--- src/rtl/tts_pkg.sv ---
// Shared types and helpers for the truth-table sweeper.
package tts_pkg;

   // Sweeper control states
   typedef enum logic [1:0] {
      IDLE   = 2'd0,
      DRIVE  = 2'd1,
      SAMPLE = 2'd2,
      DONE   = 2'd3
   } tts_state_e;

   // Number of input vectors in an exhaustive sweep of n_in inputs
   function automatic int unsigned tts_vec_count(input int unsigned n_in);
      return 32'd1 << n_in;
   endfunction

endpackage : tts_pkg

--- src/rtl/tts_hold_timer.sv ---
// Hold timer: counts 0..HOLD_CYCLES-1 and flags the terminal count.
// hold_tc is registered and is already high on the cycle the count sits at
// HOLD_CYCLES-1, so a hold of one cycle works without special casing.
module tts_hold_timer #(
   parameter int unsigned HOLD_CYCLES = 20
) (
   input  logic clk,
   input  logic rst_n,
   input  logic load_i,
   input  logic en_i,
   output logic hold_tc
);

   localparam int unsigned CW = (HOLD_CYCLES > 1) ? $clog2(HOLD_CYCLES) : 1;
   localparam logic [CW-1:0] TC_VAL = CW'(HOLD_CYCLES - 1);

   logic [CW-1:0] cnt_q, cnt_d;
   logic          tc_q, tc_d;

   // Next count: load restarts at zero, enable advances until terminal count
   always_comb begin
      cnt_d = cnt_q;
      tc_d  = tc_q;
      if (load_i) begin
         cnt_d = '0;
         tc_d  = (TC_VAL == '0);
      end else if (en_i && !tc_q) begin
         cnt_d = cnt_q + CW'(1);
         tc_d  = (cnt_d == TC_VAL);
      end
   end

   // Count and terminal-count registers
   always_ff @(posedge clk or negedge rst_n) begin
      if (!rst_n) begin
         cnt_q <= '0;
         tc_q  <= (TC_VAL == '0);
      end else begin
         cnt_q <= cnt_d;
         tc_q  <= tc_d;
      end
   end

   assign hold_tc = tc_q;

endmodule : tts_hold_timer

--- src/rtl/truth_table_sweeper.sv ---
// Exhaustive truth-table sweeper: drives every input vector onto stim, holds
// it HOLD_CYCLES clocks, samples resp and scores it against a packed golden
// table. All outputs are registered.
// Build option: define TTS_STOP_ON_ERR_EN to stop at the first mismatch with
// stim frozen on the failing vector.
module truth_table_sweeper
   import tts_pkg::*;
#(
   parameter int unsigned N_IN        = 4,
   parameter int unsigned N_OUT       = 2,
   parameter int unsigned HOLD_CYCLES = 20
) (
   input  logic                          clk,
   input  logic                          rst_n,
   input  logic                          start,
   input  logic [(2**N_IN)*N_OUT-1:0]    golden,
   input  logic [N_OUT-1:0]              resp,
   output logic [N_IN-1:0]               stim,
   output logic                          busy,
   output logic                          done,
   output logic                          pass,
   output logic [N_IN:0]                 err_count,
   output logic [N_IN-1:0]               first_err_idx,
   output logic                          err_seen
);

   localparam int unsigned NVEC = tts_vec_count(N_IN);
   localparam int unsigned EW   = N_IN + 1;

   tts_state_e       state_q, state_d;
   logic [N_IN-1:0]  idx_q, idx_d;
   logic [N_IN-1:0]  stim_q, stim_d;
   logic             busy_q, busy_d;
   logic             done_q, done_d;
   logic             pass_q, pass_d;
   logic [EW-1:0]    err_count_q, err_count_d;
   logic [N_IN-1:0]  first_q, first_d;
   logic             err_seen_q, err_seen_d;

   logic             tmr_load_c, tmr_en_c, hold_tc;
   logic             mismatch_c, to_done_c;
   logic [N_OUT-1:0] gold_arr [NVEC];

   // Unpack the golden table into one entry per vector
   for (genvar g = 0; g < NVEC; g++) begin : g_gold
      assign gold_arr[g] = golden[g*N_OUT +: N_OUT];
   end

   assign mismatch_c = (resp != gold_arr[idx_q]);

   tts_hold_timer #(
      .HOLD_CYCLES (HOLD_CYCLES)
   ) u_hold_timer (
      .clk     (clk),
      .rst_n   (rst_n),
      .load_i  (tmr_load_c),
      .en_i    (tmr_en_c),
      .hold_tc (hold_tc)
   );

   // Next-state, index and scoreboard logic
   always_comb begin
      state_d     = state_q;
      idx_d       = idx_q;
      stim_d      = stim_q;
      busy_d      = busy_q;
      done_d      = done_q;
      pass_d      = pass_q;
      err_count_d = err_count_q;
      first_d     = first_q;
      err_seen_d  = err_seen_q;
      tmr_load_c  = 1'b0;
      tmr_en_c    = 1'b0;
      to_done_c   = 1'b0;

      unique case (state_q)
         IDLE, DONE: begin
            if (start) begin
               state_d     = DRIVE;
               idx_d       = '0;
               stim_d      = '0;
               busy_d      = 1'b1;
               done_d      = 1'b0;
               pass_d      = 1'b0;
               err_count_d = '0;
               first_d     = '0;
               err_seen_d  = 1'b0;
               tmr_load_c  = 1'b1;
            end
         end
         DRIVE: begin
            if (hold_tc) begin
               state_d = SAMPLE;
            end else begin
               tmr_en_c = 1'b1;
            end
         end
         SAMPLE: begin
            if (mismatch_c) begin
               err_count_d = err_count_q + EW'(1);
               if (!err_seen_q) begin
                  first_d    = idx_q;
                  err_seen_d = 1'b1;
               end
            end
            to_done_c = (idx_q == '1);
`ifdef TTS_STOP_ON_ERR_EN
            if (mismatch_c) begin
               to_done_c = 1'b1;
            end
`endif
            if (to_done_c) begin
               state_d = DONE;
               busy_d  = 1'b0;
               done_d  = 1'b1;
               pass_d  = (err_count_d == '0);
            end else begin
               state_d    = DRIVE;
               idx_d      = idx_q + N_IN'(1);
               stim_d     = idx_q + N_IN'(1);
               tmr_load_c = 1'b1;
            end
         end
         default: state_d = IDLE;
      endcase
   end

   // State and output registers
   always_ff @(posedge clk or negedge rst_n) begin
      if (!rst_n) begin
         state_q     <= IDLE;
         idx_q       <= '0;
         stim_q      <= '0;
         busy_q      <= 1'b0;
         done_q      <= 1'b0;
         pass_q      <= 1'b0;
         err_count_q <= '0;
         first_q     <= '0;
         err_seen_q  <= 1'b0;
      end else begin
         state_q     <= state_d;
         idx_q       <= idx_d;
         stim_q      <= stim_d;
         busy_q      <= busy_d;
         done_q      <= done_d;
         pass_q      <= pass_d;
         err_count_q <= err_count_d;
         first_q     <= first_d;
         err_seen_q  <= err_seen_d;
      end
   end

   assign stim          = stim_q;
   assign busy          = busy_q;
   assign done          = done_q;
   assign pass          = pass_q;
   assign err_count     = err_count_q;
   assign first_err_idx = first_q;
   assign err_seen      = err_seen_q;

endmodule : truth_table_sweeper

--- config.mk ---
export PLATFORM = asap7
export DESIGN_NAME = truth_table_sweeper
export DESIGN_NICKNAME = d
export VERILOG_FILES = /design/src/rtl/tts_pkg.sv /design/src/rtl/tts_hold_timer.sv /design/src/rtl/truth_table_sweeper.sv
export SDC_FILE = /design/constraint.sdc
export NUM_CORES = 1
export LEC_CHECK = 0
export ABC_CLOCK_PERIOD_IN_PS = 830
export BUFFER_PORTS_ARGS = -buffer_cell BUFx2_ASAP7_75t_R
export CORE_ASPECT_RATIO = 1.2
export CORE_MARGIN = 1.2
export CORE_UTILIZATION = 59
export CORNER = TC
export DETAILED_ROUTE_END_ITERATION = 6
export HOLD_SLACK_MARGIN = 5.0
export PLACE_DENSITY_LB_ADDON = 0.2
export SLEW_MARGIN = 15
export SYNTH_ARGS = -nofsm -noshare
export SYNTH_HDL_FRONTEND = slang
export SYNTH_SLANG_ARGS = --single-unit
--- constraint.sdc ---
# times in ps, capacitances in fF
create_clock -name clk -period 830 [get_ports clk]
set_input_delay 41.5 -clock clk [delete_from_list [all_inputs] [get_ports clk]]
set_output_delay 41.5 -clock clk [all_outputs]
set_load 2 [all_outputs]
--- asap7_excerpts/config.mk ---
# Some lines of asap7/config.mk
# A value set with ?= is a default, which the design's own settings replace.
export DONT_USE_CELLS          = *x1p*_ASAP7* *xp*_ASAP7*
export DONT_USE_CELLS          += SDF* ICG*
export IO_PLACER_H             ?= M4
export IO_PLACER_V             ?= M5
export PLACE_DENSITY ?= 0.60
export MIN_ROUTING_LAYER       ?= M2
export MIN_CLK_ROUTING_LAYER   ?= M4
export MAX_ROUTING_LAYER       ?= M7
--- asap7_excerpts/tech.lef ---
# Some lines of asap7/lef/asap7_tech_1x_201209.lef
LAYER M2
  TYPE ROUTING ;
  DIRECTION HORIZONTAL ;
  WIDTH 0.018 ;
  PITCH 0.045 0.036 ;
END M2
LAYER M3
  TYPE ROUTING ;
  DIRECTION VERTICAL ;
  PITCH 0.036 ;
  WIDTH 0.018 ;
END M3
LAYER M4
  TYPE ROUTING ;
  DIRECTION HORIZONTAL ;
  PITCH 0.048 ;
  WIDTH 0.024 ;
END M4
LAYER M5
  TYPE ROUTING ;
  DIRECTION VERTICAL ;
  PITCH 0.048 ;
  WIDTH 0.024 ;
END M5
LAYER M6
  TYPE ROUTING ;
  DIRECTION HORIZONTAL ;
  PITCH 0.064 ;
  WIDTH 0.032 ;
END M6
LAYER M7
  TYPE ROUTING ;
  DIRECTION VERTICAL ;
  PITCH 0.064 ;
  WIDTH 0.032 ;
  TYPE ROUTING ;
  DIRECTION VERTICAL ;
END M7
# Some lines of asap7/lef/asap7sc7p5t_28_R_1x_220121a.lef
SITE asap7sc7p5t
  CLASS CORE ;
  SIZE 0.054 BY 0.270 ;
END asap7sc7p5t
--- asap7_excerpts/setRC.tcl ---
# Some lines of asap7/setRC.tcl
# Resistance in kohm and capacitance in fF, per um of wire. Final timing uses extracted values instead.
set_layer_rc -layer M2 -resistance 4.62311E-02 -capacitance 1.84542E-01
set_layer_rc -layer M3 -resistance 3.63251E-02 -capacitance 1.53955E-01
set_layer_rc -layer M4 -resistance 2.03083E-02 -capacitance 1.89434E-01
set_layer_rc -layer M5 -resistance 1.93005E-02 -capacitance 1.71593E-01
set_layer_rc -layer M6 -resistance 1.18619E-02 -capacitance 1.76146E-01
set_layer_rc -layer M7 -resistance 1.25311E-02 -capacitance 1.47030E-01
set_wire_rc -signal -resistance 3.23151E-02 -capacitance 1.73323E-01
set_wire_rc -clock -resistance 5.13971E-02 -capacitance 1.44549E-01
--- asap7_excerpts/cells.lib ---
/* Excerpt of the cell library that the flow read, with its values unchanged. It holds, for a
   selection of cell families, the type with the most instances after synthesis of the first run. It
   also covers part of the worst setup path after synthesis of the first run. Some of that path's
   arcs have their delay table, with only the index points near the path's slews and loads. Of an
   arc's conditions, only those that set its delay on the path are kept. The other tables are
   samples, cut to their first index points. All files have the units and conditions of the first.
   Everything else is left out. */
/* asap7/lib/NLDM/asap7sc7p5t_AO_RVT_TT_nldm_211120.lib.gz */
library (asap7sc7p5t_AO_RVT_TT_nldm_211120) {
  delay_model : table_lookup;
  capacitive_load_unit (1,ff);
  leakage_power_unit : "1pW";
  time_unit : "1ps";
  voltage_unit : "1V";
  nom_temperature : 25;
  nom_voltage : 0.7;
  operating_conditions (PVT_0P7V_25C) {
    process : 1;
    temperature : 25;
    voltage : 0.7;
  }
  lu_table_template (delay_template_7x7_x1) {
    variable_1 : input_net_transition;
    variable_2 : total_output_net_capacitance;
  }
  cell (AO21x1_ASAP7_75t_R) {
    area : 0.08748;
    leakage_power () {
      value : 121.333;
    }
    pin (Y) {
      direction : output;
      function : "(A1 * A2) + (B)";
    }
    pin (A1) {
      direction : input;
      capacitance : 0.556025;
      rise_capacitance : 0.556025;
      fall_capacitance : 0.547479;
    }
    pin (A2) {
      direction : input;
      capacitance : 0.57002;
      rise_capacitance : 0.57002;
      fall_capacitance : 0.56961;
    }
    pin (B) {
      direction : input;
      capacitance : 0.570737;
      rise_capacitance : 0.56451;
      fall_capacitance : 0.570737;
    }
  }
  cell (AO33x2_ASAP7_75t_R) {
    area : 0.1458;
    pin (Y) {
      direction : output;
      function : "(A1 * A2 * A3) + (B1 * B2 * B3)";
      timing () {
        related_pin : "A1";
        timing_sense : positive_unate;
        timing_type : combinational;
        when : "(A2 * A3 * B1 * B2 * !B3)";
        cell_fall (delay_template_7x7_x1) {
          index_1 ("5, 10, 20");
          index_2 ("1.44, 2.88");
          values ( \
            "38.785, 42.9768", \
            "40.1815, 44.3612", \
            "42.709, 46.8742" \
          );
        }
      }
    }
    pin (A1) {
      direction : input;
      capacitance : 0.492687;
      rise_capacitance : 0.487809;
      fall_capacitance : 0.492687;
    }
    pin (A2) {
      direction : input;
      capacitance : 0.428966;
      rise_capacitance : 0.428966;
      fall_capacitance : 0.426029;
    }
    pin (A3) {
      direction : input;
      capacitance : 0.462165;
      rise_capacitance : 0.462165;
      fall_capacitance : 0.45874;
    }
    pin (B1) {
      direction : input;
      capacitance : 0.525446;
      rise_capacitance : 0.525077;
      fall_capacitance : 0.525446;
    }
    pin (B2) {
      direction : input;
      capacitance : 0.467888;
      rise_capacitance : 0.467888;
      fall_capacitance : 0.460805;
    }
    pin (B3) {
      direction : input;
      capacitance : 0.489034;
      rise_capacitance : 0.489034;
      fall_capacitance : 0.481269;
    }
  }
}
/* asap7/lib/NLDM/asap7sc7p5t_INVBUF_RVT_TT_nldm_220122.lib.gz */
library (asap7sc7p5t_INVBUF_RVT_TT_nldm_211120) {
  cell (INVx1_ASAP7_75t_R) {
    area : 0.04374;
    leakage_power () {
      value : 51.1588;
    }
    pin (Y) {
      direction : output;
      function : "!A";
    }
    pin (A) {
      direction : input;
      capacitance : 0.619928;
      rise_capacitance : 0.619928;
      fall_capacitance : 0.619647;
    }
  }
}
/* asap7/lib/NLDM/asap7sc7p5t_SEQ_RVT_TT_nldm_220123.lib */
library (asap7sc7p5t_SEQ_RVT_TT_nldm_220123) {
  power_lut_template (passive_power_template_7x1) {
    variable_1 : input_transition_time;
  }
  cell (DFFASRHQNx1_ASAP7_75t_R) {
    area : 0.37908;
    leakage_power () {
      value : 288.555;
    }
    pin (QN) {
      direction : output;
      function : "IQN";
    }
    pin (CLK) {
      direction : input;
      capacitance : 0.462899;
      rise_capacitance : 0.462899;
      fall_capacitance : 0.461096;
      internal_power () {
        when : "(!D * !RESETN * !SETN * !QN)";
        rise_power (passive_power_template_7x1) {
          index_1 ("5, 10, 20");
          values ( \
            "0.267014, 0.264108, 0.259228" \
          );
        }
      }
    }
    pin (D) {
      direction : input;
      capacitance : 0.561679;
      rise_capacitance : 0.561679;
      fall_capacitance : 0.558755;
    }
    pin (RESETN) {
      direction : input;
      capacitance : 0.73979;
      rise_capacitance : 0.73979;
      fall_capacitance : 0.737324;
    }
    pin (SETN) {
      direction : input;
      capacitance : 1.07945;
      rise_capacitance : 1.07724;
      fall_capacitance : 1.07945;
    }
    ff (IQN,IQNN) {
      clear : "!SETN";
      clocked_on : "CLK";
      next_state : "!D";
      preset : "!RESETN";
    }
  }
}
/* asap7/lib/NLDM/asap7sc7p5t_SIMPLE_RVT_TT_nldm_211120.lib.gz */
library (asap7sc7p5t_SIMPLE_RVT_TT_nldm_211120) {
  lu_table_template (delay_template_7x7_x1) {
    variable_1 : input_net_transition;
    variable_2 : total_output_net_capacitance;
  }
  cell (AND3x1_ASAP7_75t_R) {
    area : 0.08748;
    leakage_power () {
      value : 100.76;
    }
    pin (Y) {
      direction : output;
      function : "(A * B * C)";
    }
    pin (A) {
      direction : input;
      capacitance : 0.589755;
      rise_capacitance : 0.589102;
      fall_capacitance : 0.589755;
    }
    pin (B) {
      direction : input;
      capacitance : 0.553015;
      rise_capacitance : 0.553015;
      fall_capacitance : 0.541101;
    }
    pin (C) {
      direction : input;
      capacitance : 0.55229;
      rise_capacitance : 0.55229;
      fall_capacitance : 0.539277;
    }
  }
  cell (AND5x1_ASAP7_75t_R) {
    area : 0.11664;
    pin (Y) {
      direction : output;
      function : "(A * B * C * D * E)";
      timing () {
        related_pin : "D";
        timing_sense : positive_unate;
        timing_type : combinational;
        cell_rise (delay_template_7x7_x1) {
          index_1 ("40, 80");
          index_2 ("5.76, 11.52, 23.04");
          values ( \
            "66.12, 89.6583, 135.326", \
            "71.088, 94.7693, 140.462" \
          );
        }
      }
    }
    pin (A) {
      direction : input;
      capacitance : 0.515454;
      rise_capacitance : 0.513543;
      fall_capacitance : 0.515454;
    }
    pin (B) {
      direction : input;
      capacitance : 0.467662;
      rise_capacitance : 0.467662;
      fall_capacitance : 0.45698;
    }
    pin (C) {
      direction : input;
      capacitance : 0.466734;
      rise_capacitance : 0.466734;
      fall_capacitance : 0.454886;
    }
    pin (D) {
      direction : input;
      capacitance : 0.468173;
      rise_capacitance : 0.468173;
      fall_capacitance : 0.455267;
    }
    pin (E) {
      direction : input;
      capacitance : 0.505024;
      rise_capacitance : 0.505024;
      fall_capacitance : 0.491115;
    }
  }
  cell (NAND2x1_ASAP7_75t_R) {
    area : 0.08748;
    leakage_power () {
      value : 91.2355;
    }
    pin (Y) {
      direction : output;
      function : "(!A) + (!B)";
    }
    pin (A) {
      direction : input;
      capacitance : 0.990183;
      rise_capacitance : 0.990183;
      fall_capacitance : 0.953971;
    }
    pin (B) {
      direction : input;
      capacitance : 0.990331;
      rise_capacitance : 0.988843;
      fall_capacitance : 0.990331;
    }
  }
  cell (NAND3x1_ASAP7_75t_R) {
    area : 0.16038;
    pin (Y) {
      direction : output;
      function : "(!A) + (!B) + (!C)";
      timing () {
        related_pin : "C";
        timing_sense : negative_unate;
        timing_type : combinational;
        cell_rise (delay_template_7x7_x1) {
          index_1 ("20, 40");
          index_2 ("2.88, 5.76, 11.52");
          values ( \
            "28.6298, 40.2917, 63.1723", \
            "36.1532, 47.869, 70.7125" \
          );
        }
      }
    }
    pin (A) {
      direction : input;
      capacitance : 1.29358;
      rise_capacitance : 1.29249;
      fall_capacitance : 1.29358;
    }
    pin (B) {
      direction : input;
      capacitance : 1.26033;
      rise_capacitance : 1.26033;
      fall_capacitance : 1.20717;
    }
    pin (C) {
      direction : input;
      capacitance : 1.208;
      rise_capacitance : 1.208;
      fall_capacitance : 1.14982;
    }
  }
  cell (OR3x2_ASAP7_75t_R) {
    area : 0.10206;
    pin (Y) {
      direction : output;
      function : "(A) + (B) + (C)";
      timing () {
        related_pin : "C";
        timing_sense : positive_unate;
        timing_type : combinational;
        cell_rise (delay_template_7x7_x1) {
          index_1 ("10, 20");
          index_2 ("1.44, 2.88");
          values ( \
            "18.1398, 21.4145", \
            "21.5218, 24.7699" \
          );
        }
      }
    }
    pin (A) {
      direction : input;
      capacitance : 0.59146;
      rise_capacitance : 0.59146;
      fall_capacitance : 0.590717;
    }
    pin (B) {
      direction : input;
      capacitance : 0.551112;
      rise_capacitance : 0.539741;
      fall_capacitance : 0.551112;
    }
    pin (C) {
      direction : input;
      capacitance : 0.58047;
      rise_capacitance : 0.568895;
      fall_capacitance : 0.58047;
    }
  }
}
# After elaboration in Yosys (flattened, before gate mapping)
# Cells that the tools add are included.
[word_totals]
out_inout_bits = 17
word_cells = 76
input_bits = 37
regBits = 25
[op_classes]
bitwise = 1
muxes = 36
magnitude_cmp = 1
n_addsub = 3
eq_ne = 12
n_reduce_logical = 13
[op_table]
columns = ["op", "count"]
rows = [
  ["two-way mux 5 bit", 5],
  ["two-way mux 4 bit", 4],
  ["case mux 4 bit (2 select lines)", 2],
  ["two-way mux 1 bit", 12],
  ["adder 5 x 1 -> 5 bit, second input constant", 2],
  ["two-way mux 2 bit", 5],
  ["!= test 2 bit, second input constant", 5],
  ["case mux 1 bit (2 select lines)", 5],
  ["case mux 5 bit (2 select lines)", 1],
  ["AND reduction 3 bit", 3],
  ["binary-select mux 2 bit (select 4 bit)", 1],
  ["case mux 2 bit (3 select lines)", 1],
  ["equality test 5 bit, second input constant", 1],
  ["greater-or-equal comparator 5 bit, second input constant", 1],
  ["zero test 5 bit", 1],
  ["NOT 4 -> 5 bit", 1],
  ["adder 4 x 1 -> 4 bit, second input constant", 1],
  ["equality test 2 bit, second input constant", 2],
  ["equality test 4 bit, second input constant", 1],
  ["AND reduction 2 bit", 2],
  ["AND reduction 4 bit", 1],
  ["nonzero test 2 bit", 2],
  ["equality test 2 x 1 -> 1 bit, second input constant", 1],
  ["zero test 2 bit", 1],
  ["other kinds (5)", 5],
]

# Logic depth before layout (Yosys ltp)
# Gate-level depths: netlist of the first run.
[depth]
depth_word = 10
mapped_depth = 11

# Cells and area by module
# From an unflattened synthesis of the first run, not the netlist that was laid out.
[hier_totals]
cells_unflattened = 207
hier_area_um2 = 26.215
[modules_own_cells]
columns = ["module", "seq_area_each_um2", "n_inst", "area_per_inst_um2", "cells_per_inst"]
rows = [
  ["truth_table_sweeper", 7.203, 1, 21.622, 176],
  ["tts_hold_timer", 2.274, 1, 4.593, 31],
]

# Worst setup path after synthesis of the first run
# OpenSTA, ideal clock, no wires.
[synth_path]
kind = "register to register"
startpoint = "reg, netlist name stim[1]"
endpoint = "reg err_count_q[3] (netlist: err_count[3])"
slack_ps = 462.7
arrival_ps = 348.8
synth_period_minus_slack_ps = 367.3
n_path_buf = 1
setup_time_ps = 18.5
path_stages_with_launch = 9
cell_sequence = "DFFASRHQNx1 -> BUFx3 -> AND2x2 -> AO33x2 -> OR4x1 -> OA211x2 -> NAND3x1 -> AND5x1 -> OR3x2"
[synth_lines]
columns = ["item", "line", "source"]
rows = [
  ["end signal, assigned", "truth_table_sweeper.sv:147", "err_count_q <= err_count_d;"],
  ["end, declared", "truth_table_sweeper.sv:36", "logic [EW-1:0] err_count_q, err_count_d;"],
]

# Cells and area after synthesis of the first run, for the excerpt's cell types
[synth_cell_usage]
columns = ["cell_type", "count", "total_area_um2"]
rows = [
  ["NAND2x1", 36, 3.149],
  ["INVx1", 27, 1.181],
  ["DFFASRHQNx1", 25, 9.477],
  ["AND3x1", 14, 1.225],
  ["AO21x1", 10, 0.875],
  ["AO33x2", 4, 0.583],
  ["AND5x1", 3, 0.350],
  ["NAND3x1", 2, 0.321],
  ["OR3x2", 2, 0.204],
  ["types not in the excerpt (27)", 99, 11.635],
  ["total", 222, 29.000],
]

# Worst setup path after synthesis of the first run, arc by arc
# OpenSTA, ideal clock, no wires.
[synth_launch]
kind = "register to register"
launch_clock_arrival_ps = 0.0
[synth_arcs]
columns = ["cell_type", "pins", "edge_in_out", "in_slew_ps", "fanout", "load_fF", "cell_delay_ps"]
rows = [
  ["DFFASRHQNx1", "CLK -> QN", "rise -> fall", 0.0, 2, 2.97, 65.9],
  ["BUFx3", "A -> Y", "fall -> fall", 38.7, 10, 8.44, 37.1],
  ["AND2x2", "B -> Y", "fall -> fall", 23.9, 2, 0.99, 24.6],
  ["AO33x2", "A1 -> Y", "fall -> fall", 8.7, 2, 1.55, 40.1],
  ["OR4x1", "C -> Y", "fall -> fall", 15.9, 1, 0.39, 36.3],
  ["OA211x2", "B -> Y", "fall -> fall", 11.7, 4, 3.72, 43.3],
  ["NAND3x1", "C -> Y", "fall -> rise", 23.3, 8, 4.55, 36.6],
  ["AND5x1", "D -> Y", "rise -> rise", 53.5, 1, 0.57, 46.5],
  ["OR3x2", "C -> Y", "rise -> rise", 15.9, 1, 0.56, 18.2],
]
[synth_path_end]
arrival_ps = 348.8
required_time_ps = 811.5
slack_ps = 462.7

==> results.py, run 1 <==
metrics = {
    "run_status": {
        "outcome": "complete, no violations",
    },
    "routing": {
        "drtIter0Drc": 33,
        "wl_per_cell_microns": 1.66,
        "drt-m2-wl_microns": 222,
        "firstDrtPassIters": 4,
        "vias": 2261,
        "drc_errors": 0,
        "finalWirelength_microns": 577,
        "dr_wl_m3_microns": 278,
        "vias_per_cell": 6.50,
        "m4WireLength_microns": 55,
        "drt.antenna.violating_nets": 0,
    },
    "floorplanning": {
        "die_h_microns": 10.1,
        "die-area_sq_um": 88.7,
        "core_area_sq_um": 46.1,
        "start_util": 0.630,
        "row_count": 27,
        "die_w_microns": 8.80,
        "ios": 54,
    },
    "worst_setup_path": {
        "regToRegSetupSlack_ps": 357,
        "ff2ff_path_depth": 8,
        "crit_start": "stim[0]$_DFFE_PN0P_",
        "crit_fanout": 16,
        "r2r-end": "err_count[4]$_DFFE_PN0P_",
        "crit_path_frequent_cell": "OA211x2",
        "rr_startpoint": "stim[0]$_DFFE_PN0P_",
        "setup.worst_path.end_class": "flip-flop",
        "crit_path_max_incr_delay_ps": 142,
        "crit_path_end": "err_count[4]$_DFFE_PN0P_",
        "required_ps": 864,
        "arrival_ps": 507,
        "cp-start-kind": "flip-flop",
        "critical_path.slowest_cell": "DFFASRHQNx1",
        "path_cells": "INVx8 > OA211x2 > OR5x1 > AND4x1 > OA211x2 > NAND3x1 > AND5x1 > OR3x2",
        "crit_type": "reg2reg",
    },
    "clock_network": {
        "clock_path_buffers": 2,
        "clk_latency_ps": 48,
        "cts_setup_buffers": 0,
        "clk_pin_slew_ps": 40,
        "numCtsBuffers": 3,
        "clkSinkCount": 25,
        "cts_tree": "built",
        "root_buffer": "BUFx2",
        "cts_max_level": 1,
    },
    "synth": {
        "yosysMostFrequentCell": "NAND2x1",
        "syn_inst": 222,
        "synth.top_cells.by_count": "36 x NAND2x1, 27 x INVx1, 25 x DFFASRHQNx1",
        "yosys_warnings": 1,
        "synth-async-reset-ratio": 1.00,
        "yosysSeqAreaShare": 0.327,
        "ys.flop_type": "DFFASRHQNx1",
        "synth_cell_types": 36,
        "synth_area_per_cell_sq_um": 0.131,
        "yosys.area.top_type": "DFFASRHQNx1",
        "syn_area_sq_um": 29.0,
        "ys_ff_latch": 25,
        "synth_top_area_share": 0.327,
        "synthTopCellsByArea": "DFFASRHQNx1 33%, NAND2x1 11%, AND3x1 4.2%, INVx1 4.1%, OA31x2 3.8%",
    },
    "place": {
        "placed_area_sq_um": 34.0,
        "dp_cells": 343,
        "dp_hpwl_microns": 454,
        "gp_congestion": 0.528,
        "port_buffers": 53,
        "place_ws_ps": 365,
    },
    "power_and_ir_drop": {
        "pwr-share-comb": 0.308,
        "seqPwrFrac": 0.466,
        "p_leak_nw": 27.8,
        "ir_worst_vdd_mv": 0.561,
        "intPower_mw": 0.0431,
        "p_clk_frac": 0.226,
        "fin_total_pwr_mw": 0.0660,
        "p_per_area_mw_per_mm2": 1920,
        "power_switching_mw": 0.0228,
        "swShare": 0.346,
    },
    "grt": {
        "grt_max_degree": 26,
        "grt_use_total": 0.0821,
        "grt_pass1_wl_microns": 965,
        "grt_pass1_vias": 2164,
        "grt_overflow": 0,
    },
    "timing": {
        "fin_skew_ps": 4.46,
        "worstMarginPinSlew_ps": 210,
        "setup_slack_ps": 357,
        "timing.setup.tns_ps": 0,
        "setup_viol": 0,
        "finalHoldViolCount": 0,
        "grt_setup_unrepaired": "false",
        "final-max-slew-violation-count": 0,
        "hold_slack_ps": 16.0,
        "period_minus_slack_ps": 473,
        "finalCritPeriodShare": 0.570,
        "clock.fmax_mhz": 2110,
        "slew_headroom": 0.345,
    },
    "finish": {
        "layout-drive-gt1-share": 0.381,
        "n_antenna_cell": 0,
        "fin_nets": 332,
        "stdcell_area_sq_um": 34.3,
        "area_growth_pct": 18.3,
        "layout.cells.non_filler": 348,
        "final_util": 0.745,
    },
    "run": {
        "drv_cap": 0,
    },
    "hold_path": {
        "hp-class": "in2async",
    },
}
==> final cells by class <==
class,count,area (sq um)
Tap cell,54,1.57
Timing Repair Buffer,54,3.94
Multi-Input combinational cell,155,16.4
Fill cell,270,11.7
Inverter,31,1.59
Clock buffer,4,0.292
Tie cell,25,1.09
Sequential cell,25,9.48
==> power groups by stage <==
stage / Sequential [mW] / Clock [mW] / Combinational, mW
2_1_floorplan: 0.0313 / 0 / 0.0134
3_3_place_gp: 0.0317 / 0 / 0.0201
3_5_place_dp: 0.0317 / 0 / 0.0202
4_1_cts: 0.0307 / 0.0152 / 0.0204
5_1_grt: 0.0310 / 0.0161 / 0.0214
6_report: 0.0308 / 0.0149 / 0.0203
==> placed cells by master, fill, tap and decap left out, drive strengths merged, types with 4 or more instances in the layout <==
master,n
BUF,58
NAND2,37
INV,31
DFFASRHQN,25
TIEHI,25
AND3,14
AO21,10
OR2,9
NOR2,9
OR3,9
AND2,8
OA21,8
OA211,6
AND4,5
OA31,5
AO33,4
OAI21,4
OAI22,4
==> worst min path at each step <==
| stage | depth (start not counted) | end |
|---|---|---|
| detailed placement | 1 | first_err_idx[1]$_DFFE_PN0P_ |
| global route | 2 | u_hold_timer.cnt_q[2]$_DFFE_PN0P_ |
| floorplan | 0 | busy$_DFFE_PN0P_ |
| finish | 2 | u_hold_timer.cnt_q[4]$_DFFE_PN0P_ |
| CTS | 2 | u_hold_timer.cnt_q[2]$_DFFE_PN0P_ |
| global placement | 1 | first_err_idx[1]$_DFFE_PN0P_ |
==> worst max-delay path: cells and delay by family, from the launching register on <==
family / cells / cell delay, ps
and+or+nand+nor: 5 / 178
DFF: 1 / 142
AOI/OAI and AO/OA: 2 / 98
buffers and inverters: 1 / 33
==> per-layer routing <==
metal,track usage,vias to the layer above,share of wire
M1,-,889,-
M2,0.191,1200,0.38
M3,0.167,150,0.48
M4,0.0180,22,0.095
M5,0.0214,0,0.035
M6,0,0,0
M7,0,-,0
==> timing repair <==
item / 4_1_cts / 5_1_grt
hold endpoints to repair: 25 / 0
gates resized for setup: 0 / 0
hold buffers: 1 / 0
==> logic make-up after synthesis <==
family	after synthesis	share of synthesized area
AO/OA/AOI/OAI	50	0.223
buffers and inverters	41	0.108
AND/OR/NAND/NOR	102	0.326
flip-flops	25	0.327
adder cells (fa/ha/maj)	1	0.00452
other	1	0.00151
XOR/XNOR	2	0.0111
==> flip-flops by register name (all words and copies together), names as in the netlist <==
signal                cells
done                      1
u_hold_timer.cnt_q        5
busy                      1
stim                      4
u_hold_timer.hold_tc      1
err_count                 5
err_seen                  1
pass                      1
state_q                   2
first_err_idx             4
Note: power is estimated with default switching activity, not from simulation.
==> inputs of run 2 (changes only) <==
--- a/config.mk
+++ b/config.mk
@@ -5,11 +5,11 @@
 export SDC_FILE = /design/constraint.sdc
 export NUM_CORES = 1
 export LEC_CHECK = 0
-export ABC_CLOCK_PERIOD_IN_PS = 830
+export ABC_CLOCK_PERIOD_IN_PS = 490
 export BUFFER_PORTS_ARGS = -buffer_cell BUFx2_ASAP7_75t_R
 export CORE_ASPECT_RATIO = 1.2
 export CORE_MARGIN = 1.2
-export CORE_UTILIZATION = 59
+export CORE_UTILIZATION = 55
 export CORNER = TC
 export DETAILED_ROUTE_END_ITERATION = 6
 export HOLD_SLACK_MARGIN = 5.0
==> constraint.sdc (replaced) <==
# times in ps, capacitances in fF
create_clock -name clk -period 490 [get_ports clk]
set_input_delay 24.5 -clock clk [delete_from_list [all_inputs] [get_ports clk]]
set_output_delay 24.5 -clock clk [all_outputs]
set_load 2 [all_outputs]
==> results.py, run 2 (synthesis results as in run 1) <==
metrics = {
    "run_status": {
        "outcome": "complete, no violations",
    },
    "grt": {
        "m3_usage": 0.157,
        "grt_pass1_wl_microns": 984,
        "grt_max_degree": 26,
        "grt_pass1_vias": 2172,
        "grt_use_m2": 0.186,
        "grt_use_total": 0.0792,
        "grt_use_m4": 0.0162,
        "grt_overflow": 0,
        "grt-busiest-layer": "M2",
    },
    "clock_network": {
        "root_buffer": "BUFx2",
        "clock_path_buffers": 2,
        "clkSinkCount": 25,
        "cts_tree": "built",
        "clk_latency_ps": 49,
        "numCtsBuffers": 3,
        "cts_setup_buffers": 0,
        "cts_max_level": 1,
        "clk_pin_slew_ps": 40,
    },
    "worst_setup_path": {
        "crit_fanout": 11,
        "crit_type": "reg2reg",
        "setup.worst_path.end_class": "flip-flop",
        "rr_startpoint": "stim[0]$_DFFE_PN0P_",
        "worst-path-buf-inv": 1,
        "crit_start": "stim[0]$_DFFE_PN0P_",
        "arrival_ps": 450,
        "cp-start-kind": "flip-flop",
        "critical_path.slowest_cell": "DFFASRHQNx1",
        "path_cells": "BUFx3 > NAND2x1 > AO33x2 > OR4x1 > OA211x2 > NAND3x1 > AND5x1 > OR3x2",
        "r2r-end": "err_count[3]$_DFFE_PN0P_",
        "crit_path_max_incr_delay_ps": 98,
        "required_ps": 525,
        "crit_path_end": "err_count[3]$_DFFE_PN0P_",
        "cp.depth": 8,
        "ff2ff_path_depth": 8,
        "cp_top_family": "simple AND/OR/NAND/NOR gates",
        "regToRegSetupSlack_ps": 75,
    },
    "finish": {
        "seqCellArea_sq_um": 9.48,
        "multi_input_area_sq_um": 16.4,
        "fin_nets": 336,
        "mostFrequentLayoutCell": "BUFx2",
        "final_cell_mix": "59 x BUFx2, 36 x NAND2x1, 27 x INVx1",
        "fillers": 297,
        "layout-drive-gt1-share": 0.389,
        "stdcell_area_sq_um": 34.7,
        "n_antenna_cell": 0,
        "area_growth_pct": 19.7,
    },
    "timing": {
        "clock.fmax_mhz": 2410,
        "period_minus_slack_ps": 415,
        "fin_skew_ps": 3.71,
        "finalHoldViolCount": 0,
        "setup_slack_ps": 74.8,
        "finalCritPeriodShare": 0.847,
        "timing.setup.tns_ps": 0,
        "setup_viol": 0,
        "final-max-slew-violation-count": 0,
        "worstMarginPinSlew_ps": 111,
        "slew_headroom": 0.653,
        "grt_setup_unrepaired": "false",
    },
    "floorplanning": {
        "ios": 54,
        "die_h_microns": 10.4,
        "die-area_sq_um": 93.5,
        "core_area_sq_um": 49.4,
        "row_count": 28,
        "start_util": 0.587,
        "die_w_microns": 9.03,
    },
    "routing": {
        "drc_errors": 0,
        "wl_per_cell_microns": 1.70,
        "drt.antenna.violating_nets": 0,
        "vias": 2323,
        "firstDrtPassIters": 2,
        "drtIter0Drc": 65,
        "vias_per_cell": 6.56,
        "finalWirelength_microns": 601,
    },
    "place": {
        "placed_area_sq_um": 34.3,
        "place_ws_ps": 83.1,
        "dp_hpwl_microns": 468,
        "port_buffers": 53,
        "gp_congestion": 0.520,
    },
    "power_and_ir_drop": {
        "p_per_area_mw_per_mm2": 3250,
        "p_leak_nw": 28.5,
        "ir_worst_vdd_mv": 0.868,
    },
    "run": {
        "drv_cap": 0,
    },
    "hold_path": {
        "hp-class": "in2reg",
    },
}
run 2: worst reg2reg max path: cells and delay by family (launching register included):
kind / cells / stage delay [ps]
compound gates: 2 / 89
buf+inv: 1 / 49
flops: 1 / 98
simple gates: 5 / 165
run 2: per-stage QoR:
step	instances	hold slack, ps	util	power (mW)
6_report	354	9.50	0.703	0.113
5_1_grt	354	10.7	0.703	0.116
4_1_cts	354	9.15	0.703	0.113
3_5_place_dp	348	46.0	0.694	0.0881
3_3_place_gp	348	45.5	0.694	0.0878
2_1_floorplan	246	3.34	-	0.0757
run 2: area by class of cell:
type / count / share of cell area
repair buffers: 58 / 0.123
inverters: 31 / 0.0458
tie cells: 25 / 0.0315
multi-input cells: 155 / 0.471
well taps: 56 / 0.0470
flip-flops and latches: 25 / 0.273
clock buffers: 4 / 0.00840
run 2: where the power goes:
group / internal [mW] / switching, mW
clock: 0.00837 / 0.0175
sequential: 0.0474 / 0.00464
combinational: 0.0174 / 0.0173
run 2: timing repair:
| action | 4_1_cts | 5_1_grt |
|---|---|---|
| hold buffers | 2 | 0 |
| hold endpoints to repair | 25 | 0 |
| resized for setup | 0 | 0 |
run 2: worst min path at each step:
stage,start,end,slack [ps],cells after the start
finish,start,state_q[0]$_DFFE_PN0P_,10,3
global route,start,state_q[0]$_DFFE_PN0P_,11,3
CTS,start,state_q[0]$_DFFE_PN0P_,9,3
global placement,rst_n,u_hold_timer.cnt_q[1]$_DFFE_PN0P_,46,1
floorplan,rst_n,busy$_DFFE_PN0P_,3,0
detailed placement,rst_n,u_hold_timer.cnt_q[2]$_DFFE_PN0P_,46,1
run 2: layer usage:
layer  vias to the layer above  wire [microns]  share of wire
M1                         897               -              -
M2                        1238             223           0.37
M3                         161             293           0.49
M4                          27              60           0.10
M5                           0              23          0.038
M6                           0               0              0
M7                           -               0              0
==> inputs of run 3 (changes only) <==
--- a/config.mk
+++ b/config.mk
@@ -5,7 +5,7 @@
 export SDC_FILE = /design/constraint.sdc
 export NUM_CORES = 1
 export LEC_CHECK = 0
-export ABC_CLOCK_PERIOD_IN_PS = 490
+export ABC_CLOCK_PERIOD_IN_PS = 419
 export BUFFER_PORTS_ARGS = -buffer_cell BUFx2_ASAP7_75t_R
 export CORE_ASPECT_RATIO = 1.2
 export CORE_MARGIN = 1.2
==> constraint.sdc (replaced) <==
# times in ps, capacitances in fF
create_clock -name clk -period 419 [get_ports clk]
set_input_delay 20.95 -clock clk [delete_from_list [all_inputs] [get_ports clk]]
set_output_delay 20.95 -clock clk [all_outputs]
set_load 2 [all_outputs]
==> results.py, run 3 (synthesis results as in run 1) <==
metrics = {
    "clock_network": {
        "postCtsResizedCells": 0,
        "root_buffer": "BUFx2",
        "clk_pin_slew_ps": 44,
        "clk_latency_ps": 51,
        "cts_max_level": 1,
        "numCtsBuffers": 3,
        "clock_path_buffers": 2,
        "clkSinkCount": 25,
        "cts_tree": "built",
    },
    "routing": {
        "vias": 2360,
        "finalWirelength_microns": 604,
        "drtIter0Drc": 60,
        "firstDrtPassIters": 3,
        "drt-m2-wl_microns": 213,
        "drc_errors": 0,
        "dr_wl_m3_microns": 293,
        "vias_per_cell": 6.57,
        "m4WireLength_microns": 72,
        "drt.antenna.violating_nets": 0,
        "wl_per_cell_microns": 1.68,
    },
    "run_status": {
        "outcome": "complete, no violations",
    },
    "grt": {
        "grt_use_total": 0.0791,
        "grt_max_degree": 26,
        "grt_overflow": 0,
        "grt_pass1_vias": 2187,
        "grt_pass1_wl_microns": 977,
    },
    "timing": {
        "clock.fmax_mhz": 2530,
        "finalCritPeriodShare": 0.944,
        "period_minus_slack_ps": 395,
        "grt_setup_unrepaired": "false",
        "finalHoldViolCount": 0,
        "slew_headroom": 0.662,
        "final-max-slew-violation-count": 0,
        "timing.setup.tns_ps": 0,
        "fin_skew_ps": 6.16,
        "worstMarginPinSlew_ps": 108,
        "hold_slack_ps": 10.3,
        "setup_viol": 0,
    },
    "worst_setup_path": {
        "required_ps": 458,
        "cp-start-kind": "flip-flop",
        "setup.worst_path.end_class": "flip-flop",
        "crit_type": "reg2reg",
        "cp_top_family": "simple AND/OR/NAND/NOR gates",
        "crit_path_max_incr_delay_ps": 94,
        "worst-path-buf-inv": 1,
        "critical_path.slowest_cell": "DFFASRHQNx1",
        "path_cells": "INVx2 > AND2x2 > AO33x2 > OR4x1 > OA211x2 > NAND3x1 > AND5x1 > OR3x2",
        "crit_fanout": 9,
        "regToRegSetupSlack_ps": 24,
        "arrival_ps": 434,
    },
    "finish": {
        "final_cell_mix": "60 x BUFx2, 36 x NAND2x1, 27 x INVx1",
        "area_growth_pct": 21.8,
        "fin_nets": 341,
        "layout-drive-gt1-share": 0.399,
        "multi_input_area_sq_um": 16.4,
        "stdcell_area_sq_um": 35.3,
        "seqCellArea_sq_um": 9.48,
        "mostFrequentLayoutCell": "BUFx2",
        "fillers": 291,
        "n_antenna_cell": 0,
    },
    "run": {
        "drv_cap": 0,
    },
    "power_and_ir_drop": {
        "p_leak_nw": 30.0,
        "ir_worst_vdd_mv": 1.29,
        "fin_total_pwr_mw": 0.133,
        "p_per_area_mw_per_mm2": 3760,
    },
    "floorplanning": {
        "ios": 54,
        "start_util": 0.587,
        "die-area_sq_um": 93.5,
        "die_h_microns": 10.4,
        "row_count": 28,
        "core_area_sq_um": 49.4,
        "die_w_microns": 9.03,
    },
    "place": {
        "dp_hpwl_microns": 474,
        "port_buffers": 53,
        "gp_congestion": 0.544,
        "placed_area_sq_um": 34.7,
    },
    "hold_path": {
        "hp-class": "in2async",
    },
}
run 3: changes by cell type in the layout (fill, tap and decap cells not counted), sizes merged:
cell	before	now
BUF	62	67
run 3: layout make-up:
type / count / area share
tie: 25 / 0.0310
clock buffer: 4 / 0.00826
sequential: 25 / 0.268
multi-input combinational: 155 / 0.463
inverter: 31 / 0.0450
timing repair buffer: 63 / 0.138
tap: 56 / 0.0462
run 3: final timing paths:
kind | startpoint | to | depth (start not counted)
worst max-delay path | stim[2]$_DFFE_PN0P_ | err_count[3]$_DFFE_PN0P_ | 8
worst min-delay path | rst_n | pass$_DFFE_PN0P_ | 3
worst max register to register | stim[2]$_DFFE_PN0P_ | err_count[3]$_DFFE_PN0P_ | 8
worst min register to register | first_err_idx[2]$_DFFE_PN0P_ | first_err_idx[2]$_DFFE_PN0P_ | 1
max in group asynchronous | rst_n | stim[2]$_DFFE_PN0P_ | 3
min in group clk | start | state_q[0]$_DFFE_PN0P_ | 4
run 3: worst register-to-register path, stage by stage (launching register included):
cell and delay [ps]:
DFFASRHQNx1 94, INVx2 27, AND2x2 30, AO33x2 41
OR4x1 37, OA211x2 44, NAND3x1 43, AND5x1 50
OR3x2 19
run 3: per-stage QoR:
| step | utilization | worst slack [ps] | cells |
|---|---|---|---|
| after CTS | 0.712 | 6.30 | 358 |
| final | 0.715 | 23.7 | 359 |
| after detailed placement | 0.702 | 8.31 | 351 |
| after global placement | 0.702 | 12.7 | 351 |
| after floorplan | - | 51.7 | 246 |
| after global routing | 0.715 | 10.3 | 359 |
run 3: power breakdown:
group / internal, mW / switching (mW) / total (mW)
logic: 0.0204 / 0.0205 / 0.0410
clock network: 0.00978 / 0.0210 / 0.0308
registers: 0.0555 / 0.00557 / 0.0610
run 3: layer usage:
layer	up-vias	global-route usage	part of all wire
M1	907	-	-
M2	1246	0.179	0.35
M3	182	0.157	0.49
M4	25	0.0225	0.12
M5	0	0.0275	0.041
M6	0	0	0
M7	-	0	0
run 3: repair_timing:
| action | 4_1_cts | 5_1_grt |
|---|---|---|
| setup buffers | 0 | 1 |
| hold endpoints to repair | 26 | 0 |
| setup endpoints to repair | 0 | 6 |
| hold buffers | 3 | 0 |
